**src/rtl/fetch_decode_queue.sv**
```systemverilog
// fetch_decode_queue
//   In-order packet FIFO between fetch and decode. It absorbs decode stalls so
//   that fetch can keep running. Each entry holds {pc, insn, bp}. A flush from
//   the controller empties the queue in one cycle.
//
//   Optional feature, selected by the macro FETCH_QUEUE_BYPASS_EN:
//     When the queue is empty, an offered packet is presented at deq in the
//     same cycle. If decode takes it, the packet is never written. Without the
//     macro, a packet reaches deq one cycle after it is enqueued.
//
// Ports
//   clk, rst            clock; synchronous active-high reset
//   flush               discard all entries; blocks enq and deq this cycle
//   enq_valid/ready     fetch-side handshake; enq_ready depends only on state
//   enq_pc/insn/bp      offered packet
//   deq_valid/ready     decode-side handshake
//   deq_pc/insn/bp      head packet; all zero when deq_valid is low
//   count               occupied entries
//   almost_full         count >= DEPTH-1
module fetch_decode_queue #(
  parameter int DEPTH      = 4,
  parameter int ADDR_WIDTH = 32,
  parameter int INSN_WIDTH = 32,
  parameter int BP_WIDTH   = 34
) (
  input  logic                     clk,
  input  logic                     rst,
  input  logic                     flush,
  input  logic                     enq_valid,
  output logic                     enq_ready,
  input  logic [ADDR_WIDTH-1:0]    enq_pc,
  input  logic [INSN_WIDTH-1:0]    enq_insn,
  input  logic [BP_WIDTH-1:0]      enq_bp,
  output logic                     deq_valid,
  input  logic                     deq_ready,
  output logic [ADDR_WIDTH-1:0]    deq_pc,
  output logic [INSN_WIDTH-1:0]    deq_insn,
  output logic [BP_WIDTH-1:0]      deq_bp,
  output logic [$clog2(DEPTH):0]   count,
  output logic                     almost_full
);

  localparam int PTR_W = $clog2(DEPTH);
  localparam int CNT_W = PTR_W + 1;
  localparam logic [CNT_W-1:0] FULL_CNT = CNT_W'(DEPTH);
  localparam logic [CNT_W-1:0] AF_CNT   = CNT_W'(DEPTH - 1);

  logic [ADDR_WIDTH-1:0] pc_mem   [DEPTH];
  logic [INSN_WIDTH-1:0] insn_mem [DEPTH];
  logic [BP_WIDTH-1:0]   bp_mem   [DEPTH];

  logic [PTR_W-1:0] rd_ptr;
  logic [PTR_W-1:0] wr_ptr;
  logic [CNT_W-1:0] cnt;

  logic empty;
  logic mem_vld;
  logic byp_vld;
  logic byp_take;
  logic enq_fire;
  logic deq_fire;

  assign empty     = (cnt == '0);
  assign enq_ready = (cnt != FULL_CNT);
  // Flush hides the head for the whole cycle, so decode can never consume a
  // packet that belongs to the path being squashed.
  assign mem_vld   = !empty && !flush;

`ifdef FETCH_QUEUE_BYPASS_EN
  assign byp_vld   = empty && enq_valid && !flush;
`else
  assign byp_vld   = 1'b0;
`endif

  assign byp_take  = byp_vld && deq_ready;
  assign deq_valid = mem_vld || byp_vld;
  // A bypassed packet that decode takes must not also be stored.
  assign enq_fire  = enq_valid && enq_ready && !flush && !byp_take;
  assign deq_fire  = mem_vld && deq_ready;

  assign count       = cnt;
  assign almost_full = (cnt >= AF_CNT);

  // Head selection: stored head first, then the bypassed packet, else a bubble.
  always_comb begin
    deq_pc   = '0;
    deq_insn = '0;
    deq_bp   = '0;
    if (mem_vld) begin
      deq_pc   = pc_mem[rd_ptr];
      deq_insn = insn_mem[rd_ptr];
      deq_bp   = bp_mem[rd_ptr];
    end else if (byp_vld) begin
      deq_pc   = enq_pc;
      deq_insn = enq_insn;
      deq_bp   = enq_bp;
    end
  end

  // Storage write; contents are not reset, since cnt alone defines validity.
  always_ff @(posedge clk) begin
    if (enq_fire) begin
      pc_mem[wr_ptr]   <= enq_pc;
      insn_mem[wr_ptr] <= enq_insn;
      bp_mem[wr_ptr]   <= enq_bp;
    end
  end

  // Control state; the pointers wrap through natural overflow, because DEPTH
  // is a power of two.
  always_ff @(posedge clk) begin
    if (rst || flush) begin
      rd_ptr <= '0;
      wr_ptr <= '0;
      cnt    <= '0;
    end else begin
      if (enq_fire) wr_ptr <= wr_ptr + PTR_W'(1);
      if (deq_fire) rd_ptr <= rd_ptr + PTR_W'(1);
      case ({enq_fire, deq_fire})
        2'b10:   cnt <= cnt + CNT_W'(1);
        2'b01:   cnt <= cnt - CNT_W'(1);
        default: cnt <= cnt;
      endcase
    end
  end

endmodule
```
**config.mk**
```make
export PLATFORM = asap7
export DESIGN_NAME = fetch_decode_queue
export DESIGN_NICKNAME = d
export VERILOG_FILES = /design/src/rtl/fetch_decode_queue.sv
export SDC_FILE = /design/constraint.sdc
export NUM_CORES = 1
export LEC_CHECK = 0
export ABC_AREA = 1
export BUFFER_PORTS_ARGS = -buffer_cell BUFx2_ASAP7_75t_R
export CORE_ASPECT_RATIO = 0.75
export CORE_MARGIN = 2
export CORE_UTILIZATION = 45
export CORNER = TC
export CTS_CLUSTER_DIAMETER = 50
export DETAILED_ROUTE_END_ITERATION = 10
export GPL_ROUTABILITY_DRIVEN = 0
export PLACE_DENSITY_LB_ADDON = 0.25
export SETUP_SLACK_MARGIN = 10.0
export SYNTH_ARGS = -nofsm -noshare
export SYNTH_HDL_FRONTEND = slang
export SYNTH_SLANG_ARGS = --single-unit
```
**constraint.sdc**
```tcl
# times in ps, capacitances in fF
create_clock -name clk -period 580 [get_ports clk]
set_clock_uncertainty 10 [all_clocks]
set_input_delay 116 -clock clk [delete_from_list [all_inputs] [get_ports clk]]
set_output_delay 116 -clock clk [all_outputs]
set_load 3 [all_outputs]
```
==> flow_metrics.env <==
export IMPL_reg2reg_depth=7
export IMPL_ys_top_cells_by_count="DFFHQNx1, AO21x1, AOI21x1"
export IMPL_via_per_inst=7.76
export IMPL_n_antenna_cell=0
export IMPL_synth_compound_area_share_pct=34.7
export IMPL_intPower_w=0.00145
export IMPL_clock_path_buffers=3
export IMPL_synth_top_area_cell="DFFHQNx1"
export IMPL_synth_most_common_cell="DFFHQNx1"
export IMPL_holdPathStages=3
export IMPL_worst_r2r_setup_slack_ps=161
export IMPL_whs_endpoint="insn_mem[3][7]"
export IMPL_design_die_area_um2=787
export IMPL_core_area_um2=567
export IMPL_grt_busiest_layer="M2"
export IMPL_numCtsBuffers=22
export IMPL_multi_input_area_um2=128
export IMPL_gr_usage_m4_pct=2.24
export IMPL_fmax_mhz=1780
export IMPL_ys_ff_latch=401
export IMPL_cp_common_cell="AO21x1"
export IMPL_grt_pass1_wl_um=8520
export IMPL_area_growth_pct=8.12
export IMPL_ir_drop_v=0.00250
export IMPL_critPathLaunchType="flip-flop"
export IMPL_htreeDepth=1
export IMPL_power_switching_share_pct=24.4
export IMPL_io_pins=207
export IMPL_status="finished, final reports clean"
export IMPL_synthXorXnorAreaFrac_pct=0
export IMPL_dr_wl_m3_um=2520
export IMPL_dp_slack_ps=126
export IMPL_hold_path_startpoint="enq_insn[7]"
export IMPL_layout_cells_non_filler=2216
export IMPL_rsz0062_at_grt="false"
export IMPL_die_w_um=31.7
export IMPL_grt_m2_usage_pct=19.8
export IMPL_num_rows=76
export IMPL_setup_ws_ps=18.7
export IMPL_p_clk_share_pct=31.7
export IMPL_syn_area_um2=260
export IMPL_drv_cap=0
export IMPL_timing_rr_end="bp_mem[2][16]"
export IMPL_initial_core_util_pct=45.8
export IMPL_finalNetCount=2115
export IMPL_ctsResizeCount=0
export IMPL_yosysWarnings=1
export IMPL_power_leakage_nw=263
export IMPL_end_kind="output port"
export IMPL_overflow=0
export IMPL_cts_clk_slew_worst_paths_ps=20
export IMPL_post_synth_main_area_contributors="DFFHQNx1, AOI21x1, AO21x1"
export IMPL_cts_setup_buffers=0
export IMPL_portBuffers=206
export IMPL_setup_tns_ps=0
export IMPL_fillers=2783
export IMPL_holdCritPathClass="in -> reg"
export IMPL_synth_flop_cell="DFFHQNx1"
export IMPL_placed_cells=2179
export IMPL_fin_crit_sh_pct=96.8
export IMPL_synth_top_cell_area_share_pct=45.0
export IMPL_drt_iter0_markers=307
export IMPL_clockRootBuffer="BUFx8"
export IMPL_first_pass_iters=4
export IMPL_drt_wirelength_per_cell_um=2.47
export IMPL_dp_hpwl_um=3560
export IMPL_cp_slowest_stage_delay_ps=71
export IMPL_critPathKind="reg -> out"
export IMPL_setup_viol=0
export IMPL_power_density_nw_per_um2=6810
export IMPL_register_area_um2=117
export IMPL_die_y_um=24.8
export IMPL_wl_m4_um=428
export IMPL_route_detailed_drc=0
export IMPL_critPathMaxFanout=70
export IMPL_synth_cell_types=21
export IMPL_postCtsHoldBufs=0
export IMPL_rr_startpoint="count[0]"
export IMPL_synth_comb_area_leader="compound AO/OA/AOI/OAI gates"
export IMPL_wirelength_m2_um=2270
export IMPL_seqPwrFrac_pct=54.8
export IMPL_synth_simple_area_share_pct=14.4
export IMPL_routed_wl_um=5470
export IMPL_combPwrFrac_pct=13.5
export IMPL_syn_nets=1999
export IMPL_worst_pin_slew_ps=294
export IMPL_cts_num_sinks=401
export IMPL_cts_tree="done"
export IMPL_async_flop_share_pct=0
export IMPL_num_vias=17198
export IMPL_relSlewSlack_pct=8.28
export IMPL_critPathRequiredTime_ps=454
export IMPL_grt_usage_pct=8.15
export IMPL_clk_latency_ps=93
export IMPL_ys_seq_area_share_pct=45.0
export IMPL_min_period_ps=561
export IMPL_grt_max_degree=197
export IMPL_synthAdderAreaFrac_pct=0
export IMPL_worst_path_max_delay_cell="BUFx10"
export IMPL_drive_above_1_share_pct=24.8
export IMPL_grt_use_m3_pct=15.7
export IMPL_p_sw_w=0.000467
export IMPL_synth_cells=1896
export IMPL_slew_violations=0
export IMPL_ant_nets=0
export IMPL_crit_chain="INVx4, BUFx10, AO21x1, AO21x1, AOI21x1, BUFx2"
export IMPL_syn_avg_cell_area_um2=0.137
export IMPL_hold_violations=0
export IMPL_grt_pass1_vias=15743
export IMPL_critPathArrivalTime_ps=435
[layer usage]
layer | share of wire, % | vias up
M1 | - | 6662
M4 | 7.8 | 200
M3 | 46 | 767
M2 | 42 | 9567
M7 | 0 | -
M5 | 4.6 | 2
M6 | 0 | 0
[placed cells by master, fill, tap and decap left out, types with 9 or more instances in the layout]
cell	netlist	layout
NAND2x1	199	199
DFFHQNx1	401	399
BUFx10	0	9
BUFx3	28	30
NOR2x1	203	203
OA21x2	200	200
AO21x1	394	394
INVx1	14	12
BUFx16f	0	20
BUFx6f	20	13
AOI21x1	297	297
BUFx2	97	211
[flip-flops by register name, summed over array words and instances (netlist names), named ones only]
register  cells
pc_mem      128
rd_ptr        2
wr_ptr        2
insn_mem    128
count         3
bp_mem      136
[kinds of logic (layout without fill, tap and decap cells)]
kind of cell,count (synthesis),in the layout
AND/OR/NAND/NOR,420,420
buffers and inverters,178,307
AO/OA/AOI/OAI,897,897
flip-flops,401,401
[power by group through the flow]
stage	sequential (W)	clock (W)	combinational, W
finish	0.00105	0.000606	0.000259
global route	0.00105	0.000637	0.000273
CTS	0.00105	0.000613	0.000261
detailed placement	0.00107	0	0.000260
global placement	0.00107	0	0.000257
floorplan	0.00107	0	0.000213
[how the worst max path moves through the flow]
stage	startpoint	to	cells after the start
after floorplan	flush	deq_pc[12]	6
after global placement	flush	deq_bp[6]	6
after detailed placement	flush	deq_bp[10]	6
after CTS	flip-flop	deq_insn[28]	6
after global routing	flip-flop	deq_pc[0]	6
final	flip-flop	deq_insn[28]	6
[worst max-delay path, delay by kind of cell (launching register included)]
kind	cells	cell delay (ps)
compound gates	3	74
flops	1	70
buf+inv	3	142
[final cells by class]
class | instances | share of cell area [%]
clock inverter | 2 | 0.0519
tap | 191 | 1.98
timing repair buffer | 255 | 7.39
multi-input combinational | 1317 | 45.4
clock buffer | 35 | 3.21
inverter | 15 | 0.265
sequential | 401 | 41.7
[metrics by stage]
| stage | cell area [um2] | util, % | power [W] | hold slack [ps] |
|---|---|---|---|---|
| detailed placement | 272 | 47.9 | 0.00133 | 42.1 |
| floorplan | 260 | - | 0.00128 | 40.5 |
| global route | 281 | 49.5 | 0.00196 | 29.0 |
| global placement | 272 | 47.9 | 0.00133 | 41.6 |
| finish | 281 | 49.5 | 0.00191 | 35.5 |
| CTS | 281 | 49.5 | 0.00192 | 31.8 |
(Power assumes the default switching activity.)
